**config.mk**
```make
export PLATFORM = ihp-sg13g2
export DESIGN_NAME = pulse_window_counter
export DESIGN_NICKNAME = d
export VERILOG_FILES = /design/src/rtl/pulse_pkg.sv /design/src/rtl/pulse_edge_detect.sv /design/src/rtl/pulse_window_counter.sv
export SDC_FILE = /design/constraint.sdc
export NUM_CORES = 1
export LEC_CHECK = 0
export ABC_CLOCK_PERIOD_IN_PS = 2200
export BUFFER_PORTS_ARGS = -buffer_cell sg13g2_buf_2
export CAP_MARGIN = 20
export CORE_MARGIN = 20
export CORE_UTILIZATION = 63
export CTS_BUF_LIST = sg13g2_buf_4 sg13g2_buf_8
export DETAILED_ROUTE_END_ITERATION = 8
export GPL_ROUTABILITY_DRIVEN = 0
export GPL_TIMING_DRIVEN = 0
export PLACE_DENSITY = 0.95
export SLEW_MARGIN = 20
export SYNTH_ARGS = -nofsm -noshare
export SYNTH_HDL_FRONTEND = slang
export SYNTH_SLANG_ARGS = --single-unit
```
**constraint.sdc**
```tcl
create_clock -name clk -period 2.2 [get_ports clk]
set_input_delay 0.55 -clock clk [delete_from_list [all_inputs] [get_ports clk]]
set_output_delay 0.55 -clock clk [all_outputs]
set_load 0.03 [all_outputs]
```
**src/rtl/pulse_pkg.sv**
```systemverilog
// Shared definitions for the pulse-window measurement blocks.
package pulse_pkg;

    typedef enum logic [1:0] {
        PW_IDLE   = 2'd0,
        PW_COUNT  = 2'd1,
        PW_REPORT = 2'd2
    } pw_state_e;

    localparam int PW_WINDOW_W = 16;
    localparam int PW_CNT_W    = 16;

endpackage

```
**src/rtl/pulse_edge_detect.sv**
```systemverilog
// Rising-edge detector for a single-bit pulse train; rise_o is combinational
// against the previous-cycle sample.
module pulse_edge_detect (
    input  logic clk,
    input  logic rst,
    input  logic pulse_i,
    output logic rise_o
);

    logic pulse_q;

    always_ff @(posedge clk) begin
        if (rst) begin
            pulse_q <= 1'b0;
        end else begin
            pulse_q <= pulse_i;
        end
    end

    assign rise_o = pulse_i & ~pulse_q;

endmodule

```
**src/rtl/pulse_window_counter.sv**
```systemverilog
// Counts rising edges of pulse_i over an N-cycle gate window and hands the
// saturating count downstream on a valid/ready output.
//
// state     | meaning
// ----------+------------------------------------------------------------
// PW_IDLE   | waiting for start_i; last result still visible on count_o
// PW_COUNT  | gate open, counting edges while the down-counter runs out
// PW_REPORT | result held with count_valid_o until count_ready_i
module pulse_window_counter
    import pulse_pkg::*;
#(
    parameter int WINDOW_W = PW_WINDOW_W,
    parameter int CNT_W    = PW_CNT_W
) (
    input  logic                clk,
    input  logic                rst,
    input  logic                pulse_i,
    input  logic                start_i,
    input  logic [WINDOW_W-1:0] window_len_i,
    output logic                busy_o,
    output logic [CNT_W-1:0]    count_o,
    output logic                count_valid_o,
    input  logic                count_ready_i,
    output logic                overflow_o
);

    pw_state_e           state;
    logic [WINDOW_W-1:0] win_cnt;
    logic                rise;

    pulse_edge_detect u_edge (
        .clk     (clk),
        .rst     (rst),
        .pulse_i (pulse_i),
        .rise_o  (rise)
    );

    always_ff @(posedge clk) begin
        if (rst) begin
            state         <= PW_IDLE;
            win_cnt       <= '0;
            count_o       <= '0;
            count_valid_o <= 1'b0;
            overflow_o    <= 1'b0;
            busy_o        <= 1'b0;
        end else begin
            case (state)
                PW_IDLE: begin
                    if (start_i) begin
                        count_o    <= '0;
                        overflow_o <= 1'b0;
                        busy_o     <= 1'b1;
                        if (window_len_i == '0) begin
                            state         <= PW_REPORT;
                            count_valid_o <= 1'b1;
                        end else begin
                            win_cnt <= window_len_i;
                            state   <= PW_COUNT;
                        end
                    end
                end
                PW_COUNT: begin
                    if (rise) begin
                        if (&count_o) begin
                            overflow_o <= 1'b1;
                        end else begin
                            count_o <= count_o + CNT_W'(1);
                        end
                    end
                    win_cnt <= win_cnt - WINDOW_W'(1);
                    // The edge sampled on the terminal cycle is still counted above.
                    if (win_cnt == WINDOW_W'(1)) begin
                        state         <= PW_REPORT;
                        count_valid_o <= 1'b1;
                    end
                end
                PW_REPORT: begin
                    if (count_ready_i) begin
                        state         <= PW_IDLE;
                        count_valid_o <= 1'b0;
                        busy_o        <= 1'b0;
                    end
                end
                default: begin
                    state         <= PW_IDLE;
                    count_valid_o <= 1'b0;
                    busy_o        <= 1'b0;
                end
            endcase
        end
    end

endmodule

```
* Word-level counts from Yosys, hierarchy flattened
Index checks and enable logic that the tools add are counted.
** Word-level totals
- Register bits :: 38
- Input port bits :: 21
** Operators by class
- Add/sub/neg operators :: 2
- Equality and inequality tests :: 11
- Mux-type cells :: 23
- Bitwise logic cells :: 3
- Reduce and logical (&&, ||, !) cells :: 10
** Operators with widths (number)
- 2-to-1 mux 16 bit :: 5
- case mux 16 bit (2 select lines) :: 2
- adder 16 x 1 -> 16 bit (second input constant) :: 1
- == test 16 x 1 -> 1 bit (second input constant) :: 1
- logical NOT 16 bit :: 1
- inequality test 2 bit (second input constant) :: 8
- AND reduction 16 bit :: 1
- subtractor 16 x 1 -> 16 bit (second input constant) :: 1
- AND reduction 4 bit :: 3
- AND reduction 3 bit :: 3
- 2-to-1 mux 1 bit :: 8
- 2-to-1 mux 2 bit :: 4
- case mux 1 bit (3 select lines) :: 2
- case mux 2 bit (3 select lines) :: 1
- == test 2 x 1 -> 1 bit (second input constant) :: 1
- == test 2 bit (second input constant) :: 1
- logical NOT 2 bit :: 1
- NOT 1 bit :: 2
- case mux 1 bit (2 select lines) :: 1
- nonzero test 2 bit :: 1
- bitwise AND 1 bit :: 1

* Logic depth before layout (Yosys ltp)
Gate-level depths: netlist (run 1).
- Word-level depth :: 4
- Mapped depth :: 6

* Cells and area by module
Synthesis (run 1) repeated with hierarchy kept, for this count alone.
** Unflattened totals
- Cells, all modules :: 270
- Area total of the unflattened synthesis :: 4129.4 sq um
** Modules (own cells, without submodules)
- pulse_window_counter :: times used 1, cells an instance 266, area an instance 4047.7 sq um
- pulse_edge_detect :: times used 1, cells an instance 4, area an instance 81.6 sq um

* Least setup slack after synthesis (run 1)
OpenSTA, ideal clock, no wires.
- Path type :: input to register
- From :: input window_len_i[11]
- To :: register win_cnt[3]
- Arrival :: 1.382 ns
- Data required time :: 2.074 ns
- Setup slack :: 0.692 ns
- Cell stages on the path :: 5
- Path through :: nor4_1 nand4_1 nand3_1 mux2_1 a21oi_1
** Between the ends
- Cells in the longest elaborated chain, start to end :: 3
** RTL lines
- start, declared :: line pulse_window_counter.sv:19 : input logic [WINDOW_W-1:0] window_len_i,
- logical NOT 16 bit :: line pulse_window_counter.sv:53 : if (window_len_i == '0) begin
- inequality test 2 bit (no line)
- AND reduction 3 bit (no line)
- end signal, assigned :: line pulse_window_counter.sv:57 : win_cnt <= window_len_i;
- end signal, assigned :: line pulse_window_counter.sv:70 : win_cnt <= win_cnt - WINDOW_W'(1);
- end, declared :: line pulse_window_counter.sv:28 : logic [WINDOW_W-1:0] win_cnt;
Every way passes these cells.
A chain may end at the register's enable or synchronous reset.

* Worst setup path after layout (run 1)
- From :: input window_len_i[3]
- To :: register win_cnt[14]
The elaborated chain is that of the path after synthesis.

==> flow_summary.toml, run 1 <==
[grt]
grt_first_pass_wirelength_um = 15360
antenna_found_initial = 0
grt_use_total_pct = 9.625
grt_overflow_total = 0
grt_max_degree = 9
grt_pass1_vias = 2307

[setup_path]
r2r-end = "count_o[8]$_SDFFE_PP0P_"
crit_fanout = 8
rr_worst_depth = 7
crit_path_end = "win_cnt[14]$_SDFFE_PP0P_"
cp-startpoint = "window_len_i[3]"
required_ps = 2290
crit_arrival_ps = 2060
end_kind = "flop"
reg2reg_slack_ps = 570
critPathKind = "input pin to flop"
timing.rr.start = "count_o[0]$_SDFFE_PP0P_"
startpoint_type = "input pin"

[sta]
rsz0062_at_grt = "no"
layout_setup_ws_ps = 235.4
slew_headroom_pct = 83.55
fmax_ghz = 0.5090
finalCritPeriodShare_pct = 89.30
slew_violations = 0
skew_ps = 6.445
drv_fanout = 0
period_minus_slack_ps = 1965
setup_viol = 0
fin_setup_tns_ps = 0
hold_viol = 0
tightest_slew_ps = 412.4

[route]
drt_iter0_drc = 206
dr.pass1.iters = 5
metal4_length_um = 700
ant_nets = 0
route.vias.total = 2441
wirelength_metal2_um = 5055
wl_per_cell_um = 26.01
routed_wl_um = 9599
metal3_length_um = 3834
drc = 0
via_per_inst = 6.615

[yosys]
yosysSeqAreaShare_pct = 44.54
synth_top_area_share_pct = 44.54
netlist_instances = 271
syn_area_per_cell_um2 = 15.43
synth_cell_types = 35
synth_area_leaders = "dfrbpq_1 (45%), a21oi_1 (7.6%), o21ai_1 (4.6%)"
yosys_warnings = 1
yosysTopAreaCell = "dfrbpq_1"
synth_area_mm2 = 0.004180
synth-seq-cells = 38

[cts]
holdBufCountCts = 0
cts_buffers = 9
clk_latency_ps = 230
postCtsSetupRepairBufs = 0
htreeDepth = 3
clock-sinks = 38
path_clk_slew_ps = 40
tritoncts = "done"
clockBufferDepth = 2
cts_root_buf = "buf_4"
cts.repair.resized = 0

[floorplanning]
num_tap_cells = 0
die_height_um = 121.5
initial_core_util_pct = 68.17
ios = 40
die_x_um = 121.5
core_mm2 = 0.006133
die_area_mm2 = 0.01475
num_rows = 20

[power_and_ir_drop]
power_density_mw_per_mm2 = 393.4
power_leakage_nw = 93.97
peakVddDrop_v = 0.003031

[flow_run]
drv_cap = 0

[final_layout]
drive_gt1_share_pct = 16.53
antenna_cells = 0
layout.nets = 390
stdcell_count = 369
synthToLayoutAreaGrowth_pct = 20.14
final_util_pct = 81.89
finalInstanceArea_mm2 = 0.005022

[placed_design]
dp_hpwl_um = 7628
dpl_cell_area_mm2 = 0.004881
place_inst = 358
dp_slack_ps = 61.82
port_buffers = 38

[min_path]
hold_depth = 2
hp-class = "flop to flop"

[outcome]
outcome = "finished, final reports clean"
[power by group]
group          switching, mW  internal (mW)
sequential            0.0620           1.05
clock                  0.163          0.153
combinational          0.333          0.216
[cell usage after synthesis, drive strengths merged]
| cell | n |
|---|---|
| a21oi | 36 |
| nand3 | 11 |
| or4 | 7 |
| and3 | 3 |
| nor2 | 20 |
| buf | 12 |
| nor3 | 11 |
| and2 | 11 |
| xor2 | 3 |
| nor2b | 5 |
| a221oi | 5 |
| nand2 | 10 |
| or3 | 2 |
| a21o | 3 |
| dfrbpq | 38 |
| or2 | 5 |
| nor4 | 12 |
| and4 | 2 |
| a22oi | 16 |
| nand2b | 14 |
| nand3b | 4 |
| nand4 | 8 |
| o21ai | 21 |
| inv | 10 |
| mux2 | 1 |
| tiehi | 1 |
[per-stage QoR]
step	power, mW	hold WS (ps)
after detailed placement	1.650	276.6
after global placement	1.607	275.7
after floorplan	1.490	287.3
after global routing	2.076	306.8
after CTS	1.964	287.3
final	1.976	284.9
[kinds of logic after synthesis]
group,after synthesis,share of synthesized area [%]
flip-flops,38,44.54
XOR/XNOR,3,1.042
other,1,0.1736
AND/OR/NAND/NOR,125,29.95
multiplexers,1,0.4341
buffers and inverters,22,4.558
AO/OA/AOI/OAI,81,19.30
[cell usage in the layout (no fill, tap or decap), drive strengths merged]
cell | synthesis | layout
or2 | 5 | 5
nand4 | 8 | 8
a21o | 3 | 3
nand2 | 10 | 10
and4 | 2 | 2
xor2 | 3 | 3
nor3 | 11 | 11
buf | 12 | 71
nand3 | 11 | 11
and2 | 11 | 11
nor2b | 5 | 5
and3 | 3 | 3
nor4 | 12 | 12
dfrbpq | 38 | 38
nand3b | 4 | 4
nand2b | 14 | 14
mux2 | 1 | 1
tiehi | 1 | 38
a21oi | 36 | 36
nor2 | 20 | 20
or4 | 7 | 7
a22oi | 16 | 16
inv | 10 | 12
o21ai | 21 | 21
a221oi | 5 | 5
or3 | 2 | 2
[cell type report]
cell class                      instances  area (um^2)
Multi-Input combinational cell        210         2121
Sequential cell                        38         1862
Fill cell                             274         1110
Timing Repair Buffer                   50        431.8
Tie cell                               38        275.8
Buffer                                 12        136.1
Clock buffer                            9        130.6
Inverter                               10        54.43
Clock inverter                          2        10.89
[critical path: stages]
cell	delay, ps
buf_2	70
nor4_1	250
nand4_1	430
a21oi_2	210
buf_4	150
buf_1	190
o21ai_1	120
a21oi_1	90
[metal layers]
metal	global-route usage [%]	vias up	share of wire [%]
Metal4	0	4	7.3
Metal3	13.11	169	40
Metal2	27.16	1079	53
Metal1	-	1189	-
Metal5	0	-	0.094
[worst min path at each step]
| stage | start | end |
|---|---|---|
| 2_1_floorplan | win_cnt[13]$_SDFFE_PP0P_ | win_cnt[13]$_SDFFE_PP0P_ |
| 3_3_place_gp | overflow_o$_SDFFE_PP0P_ | overflow_o$_SDFFE_PP0P_ |
| 3_5_place_dp | overflow_o$_SDFFE_PP0P_ | overflow_o$_SDFFE_PP0P_ |
| 4_1_cts | overflow_o$_SDFFE_PP0P_ | overflow_o$_SDFFE_PP0P_ |
| 5_1_grt | overflow_o$_SDFFE_PP0P_ | overflow_o$_SDFFE_PP0P_ |
| 6_report | overflow_o$_SDFFE_PP0P_ | overflow_o$_SDFFE_PP0P_ |
[flip-flops by register name, indices dropped and copies added, names as in the netlist]
signal,flops
count_o,16
win_cnt,16
state,2
busy_o,1
count_valid_o,1
overflow_o,1
u_edge.pulse_q,1
Note: power is estimated with default switching activity, not from simulation.
==> run 2, diff against run 1 <==
CORE_UTILIZATION = 62   (was 63)
CTS_BUF_LIST = sg13g2_buf_16   (was sg13g2_buf_4 sg13g2_buf_8)
==> run 2 against run 1 <==
Worst setup slack better by 26 ps. Critical path depth unchanged. Utilization down 0.073 points. Power increased by 26%. Critical path type unchanged. Flip-flop and latch count unchanged. Register-to-register slack improved by 60 ps.
==> flow_summary.toml, run 2 (same netlist as run 1, synthesis figures left out) <==
[setup_path]
crit_path_top_delay_cell = "nand4_1"
crit_arrival_ps = 1970
crit_fanout = 8
critPathKind = "input pin to flop"
cp_num_buf_inv = 3
cp_slowest_stage_delay_ps = 370
crit_chain = "buf_2 > nor4_1 > nand4_1 > a21oi_2 > buf_4 > buf_1 > o21ai_1 > a21oi_1"
crit_family = "simple AND/OR/NAND/NOR gates"
startpoint_type = "input pin"
required_ps = 2230
end_kind = "flop"

[floorplanning]
num_tap_cells = 0
num_rows = 21
die_area_mm2 = 0.01491
core_mm2 = 0.006477
initial_core_util_pct = 64.54
ios = 40
die_x_um = 122.1
die_height_um = 122.1

[route]
route.vias.total = 2439
drt_iter0_drc = 166
wl_per_cell_um = 24.99
routed_wl_um = 9222
drc = 0
dr.pass1.iters = 4
ant_nets = 0
via_per_inst = 6.610

[cts]
clockBufferDepth = 2
cts_buffers = 9
clk_latency_ps = 160
postCtsSetupRepairBufs = 0
cts.repair.resized = 0
htreeDepth = 3
path_clk_slew_ps = 20
clock-sinks = 38
tritoncts = "done"
holdBufCountCts = 0
cts_root_buf = "buf_16"

[power_and_ir_drop]
peakVddDrop_v = 0.003955
power_density_mw_per_mm2 = 469.3
power_leakage_nw = 110.5

[sta]
rsz0062_at_grt = "no"
layout_setup_ws_ps = 261.6
tightest_slew_ps = 352.8
drv_fanout = 0
skew_ps = 2.215
finalCritPeriodShare_pct = 88.11
period_minus_slack_ps = 1938
setup_viol = 0
fmax_ghz = 0.5159
slew_headroom_pct = 85.93
slew_violations = 0
fin_setup_tns_ps = 0
hold_viol = 0

[grt]
grt_overflow_total = 0
use_metal3_pct = 12.48
grt_use_metal2_pct = 24.23
grt_max_degree = 9
grt_busiest_layer = "Metal2"
grt_pass1_vias = 2321
grt_use_total_pct = 8.918
antenna_found_initial = 0
grt_first_pass_wirelength_um = 14480
use_metal4_pct = 0.4886

[final_layout]
antenna_cells = 0
final_util_pct = 81.82
reg_top3 = "count_o x16, win_cnt x16, state x2"
fillerInstances = 262
finalInstanceArea_mm2 = 0.005300
stdcell_count = 369
synthToLayoutAreaGrowth_pct = 26.78
drive_gt1_share_pct = 16.53
multi_input_area_mm2 = 0.002121
final_common_cell = "buf_2"
final_cell_mix = "buf_2 (39), dfrbpq_1 (38), tiehi (38)"
seq_area_mm2 = 0.001862
layout.nets = 390

[placed_design]
port_buffers = 38
place_inst = 358
dp_slack_ps = 125.2
dpl_cell_area_mm2 = 0.004881
dp_hpwl_um = 6871

[min_path]
hp-class = "flop to flop"

[flow_run]
drv_cap = 0

[outcome]
outcome = "finished, final reports clean"
[run 2: cell types whose count changed in the layout (fill, tap and decap cells not counted)]
| cell | before | now |
|---|---|---|
| buf_16 | 0 | 9 |
| buf_4 | 11 | 2 |
[run 2: worst register-to-register path, delay by kind of cell (launching register included)]
family          cells  stage delay [ps]
compound gates      2              280
flops               1              230
buf+inv             2              310
simple gates        3              630
[run 2: final cells by class]
cell class / instances / area share (%)
buffer: 12 / 2.568
inverter: 10 / 1.027
clock inverter: 2 / 0.2054
timing repair buffer: 50 / 8.148
multi-input combinational: 210 / 40.02
tie: 38 / 5.204
clock buffer: 9 / 7.703
sequential: 38 / 35.12
[run 2: routing by layer]
metal	up-vias	wire length (um)
Metal1	1192	-
Metal2	1086	4624
Metal3	161	3625
Metal4	0	972
Metal5	-	0
[run 2: final timing paths]
check,slack [ps],endpoint,from,cells past startpoint
max,260,win_cnt[1]$_SDFFE_PP0P_,window_len_i[3],8
max reg2reg,630,count_o[7]$_SDFFE_PP0P_,count_o[1]$_SDFFE_PP0P_,7
min,290,overflow_o$_SDFFE_PP0P_,overflow_o$_SDFFE_PP0P_,2
min reg2reg,290,overflow_o$_SDFFE_PP0P_,overflow_o$_SDFFE_PP0P_,2
[run 2: through the flow]
step | total power [mW] | hold WS (ps)
finish | 2.487 | 288.9
floorplan | 1.490 | 287.3
detailed placement | 1.641 | 286.3
CTS | 2.477 | 293.6
global placement | 1.602 | 270.1
global route | 2.575 | 323.0
[run 2: power breakdown]
part,internal [mW],total (mW),switching [mW]
registers,1.05,1.12,0.0619
clock network,0.596,0.825,0.229
logic,0.216,0.545,0.330
total,1.87,2.49,0.621
==> run 3, diff against run 2 <==
CORE_UTILIZATION = 50   (was 62)
PLACE_DENSITY = 0.85   (was 0.95)
==> run 3 against run 2 <==
Worst setup slack better by 8.3 ps. Sequential share of layout area is the same. Flip-flop and latch count did not move. Cell count unchanged. Register-to-register slack about the same. Sequential power about the same. Clock power barely moved. Worst hold slack got worse by 9.1 ps.
==> flow_summary.toml, run 3 (same netlist as run 1, synthesis figures left out) <==
[route]
metal3_length_um = 3850
ant_nets = 0
drc = 0
drt_iter0_drc = 109
dr.pass1.iters = 4
wl_per_cell_um = 24.00
route.vias.total = 2299
via_per_inst = 6.230
wirelength_metal2_um = 4450
metal4_length_um = 555
routed_wl_um = 8855

[setup_path]
crit_fanout = 8
cp_slowest_stage_delay_ps = 390
cp_num_buf_inv = 3
reg2reg_slack_ps = 640
startpoint_type = "input pin"
crit_arrival_ps = 1960
crit_chain = "buf_2 > nor4_1 > nand4_1 > a21oi_2 > buf_4 > buf_1 > o21ai_1 > a21oi_1"
crit_path_top_delay_cell = "nand4_1"
end_kind = "flop"
required_ps = 2230
cp.depth = 8
rr_worst_depth = 7
crit_family = "simple AND/OR/NAND/NOR gates"
critPathKind = "input pin to flop"

[cts]
cts_root_buf = "buf_16"
clock-sinks = 38
clk_latency_ps = 160
tritoncts = "done"
holdBufCountCts = 0
postCtsSetupRepairBufs = 0
path_clk_slew_ps = 20
clockBufferDepth = 2
cts.repair.resized = 0
cts_buffers = 9
htreeDepth = 3

[power_and_ir_drop]
power_density_mw_per_mm2 = 466.9
totalPowerFinal_mw = 2.475
power_leakage_nw = 194.8
peakVddDrop_v = 0.002435

[sta]
finalCritPeriodShare_pct = 87.73
slew_violations = 0
setup_viol = 0
fmax_ghz = 0.5181
slew_headroom_pct = 85.02
skew_ps = 1.944
hold_viol = 0
hold_ws_ps = 279.8
tightest_slew_ps = 375.6
drv_fanout = 0
rsz0062_at_grt = "no"
period_minus_slack_ps = 1930
fin_setup_tns_ps = 0

[grt]
grt_use_total_pct = 7.367
grt_busiest_layer = "Metal2"
grt_use_metal2_pct = 19.23
use_metal4_pct = 0.1627
grt_first_pass_wirelength_um = 14340
grt_max_degree = 9
grt_overflow_total = 0
antenna_found_initial = 0
grt_pass1_vias = 2305
use_metal3_pct = 11.12

[placed_design]
dpl_cell_area_mm2 = 0.004881
port_buffers = 38
dp_hpwl_um = 6903

[final_layout]
final_cell_mix = "buf_2 (39), dfrbpq_1 (38), tiehi (38)"
reg_top3 = "count_o x16, win_cnt x16, state x2"
final_util_pct = 66.84
antenna_cells = 0
finalInstanceArea_mm2 = 0.005300
synthToLayoutAreaGrowth_pct = 26.78
layout.nets = 390
drive_gt1_share_pct = 16.53
final_common_cell = "buf_2"
fillerInstances = 409

[min_path]
hp-class = "flop to flop"
hold_depth = 2

[floorplanning]
initial_core_util_pct = 52.72
num_tap_cells = 0
die_height_um = 131.4
die_area_mm2 = 0.01728
die_x_um = 131.4
num_rows = 23
core_mm2 = 0.007929
ios = 40

[flow_run]
drv_cap = 0

[outcome]
outcome = "finished, final reports clean"
[run 3: cell counts in the layout (fill, tap and decap cells not counted)]
No cell type changed its count.
[run 3: cell type report]
type / count / area, um^2 / area share (%)
buffer: 12 / 136.1 / 2.568
clock buffer: 9 / 408.2 / 7.703
clock inverter: 2 / 10.89 / 0.2054
inverter: 10 / 54.43 / 1.027
multi-input combinational: 210 / 2121 / 40.02
sequential: 38 / 1862 / 35.12
tie: 38 / 275.8 / 5.204
timing repair buffer: 50 / 431.8 / 8.148
[run 3: worst reg2reg max path, stage by stage (launching register included)]
cell      delay [ps]
dfrbpq_1         230
nand4_1          270
or4_1            270
o21ai_1          140
buf_4            140
buf_1            160
a22oi_1          100
o21ai_1          120
[run 3: routing by layer]
layer,share of wire (%),up-vias
Metal5,0,-
Metal4,6.3,0
Metal3,43,102
Metal2,50,1005
Metal1,-,1192
[run 3: path summary, 6_finish.rpt]
path | start | to
min reg2reg | overflow_o$_SDFFE_PP0P_ | overflow_o$_SDFFE_PP0P_
min | overflow_o$_SDFFE_PP0P_ | overflow_o$_SDFFE_PP0P_
max reg2reg | count_o[1]$_SDFFE_PP0P_ | count_o[5]$_SDFFE_PP0P_
max | window_len_i[14] | win_cnt[9]$_SDFFE_PP0P_
[run 3: stage by stage]
stage                     instances  worst slack [ps]
final                           369             269.9
after global routing            369             171.6
after CTS                       369             279.7
after detailed placement        358             110.6
after global placement          346             285.8
after floorplan                 308             692.2
[run 3: report_power, final]
part	internal (mW)	switching, mW
registers	1.05	0.0586
clock network	0.596	0.228
logic	0.216	0.321
total	1.87	0.608
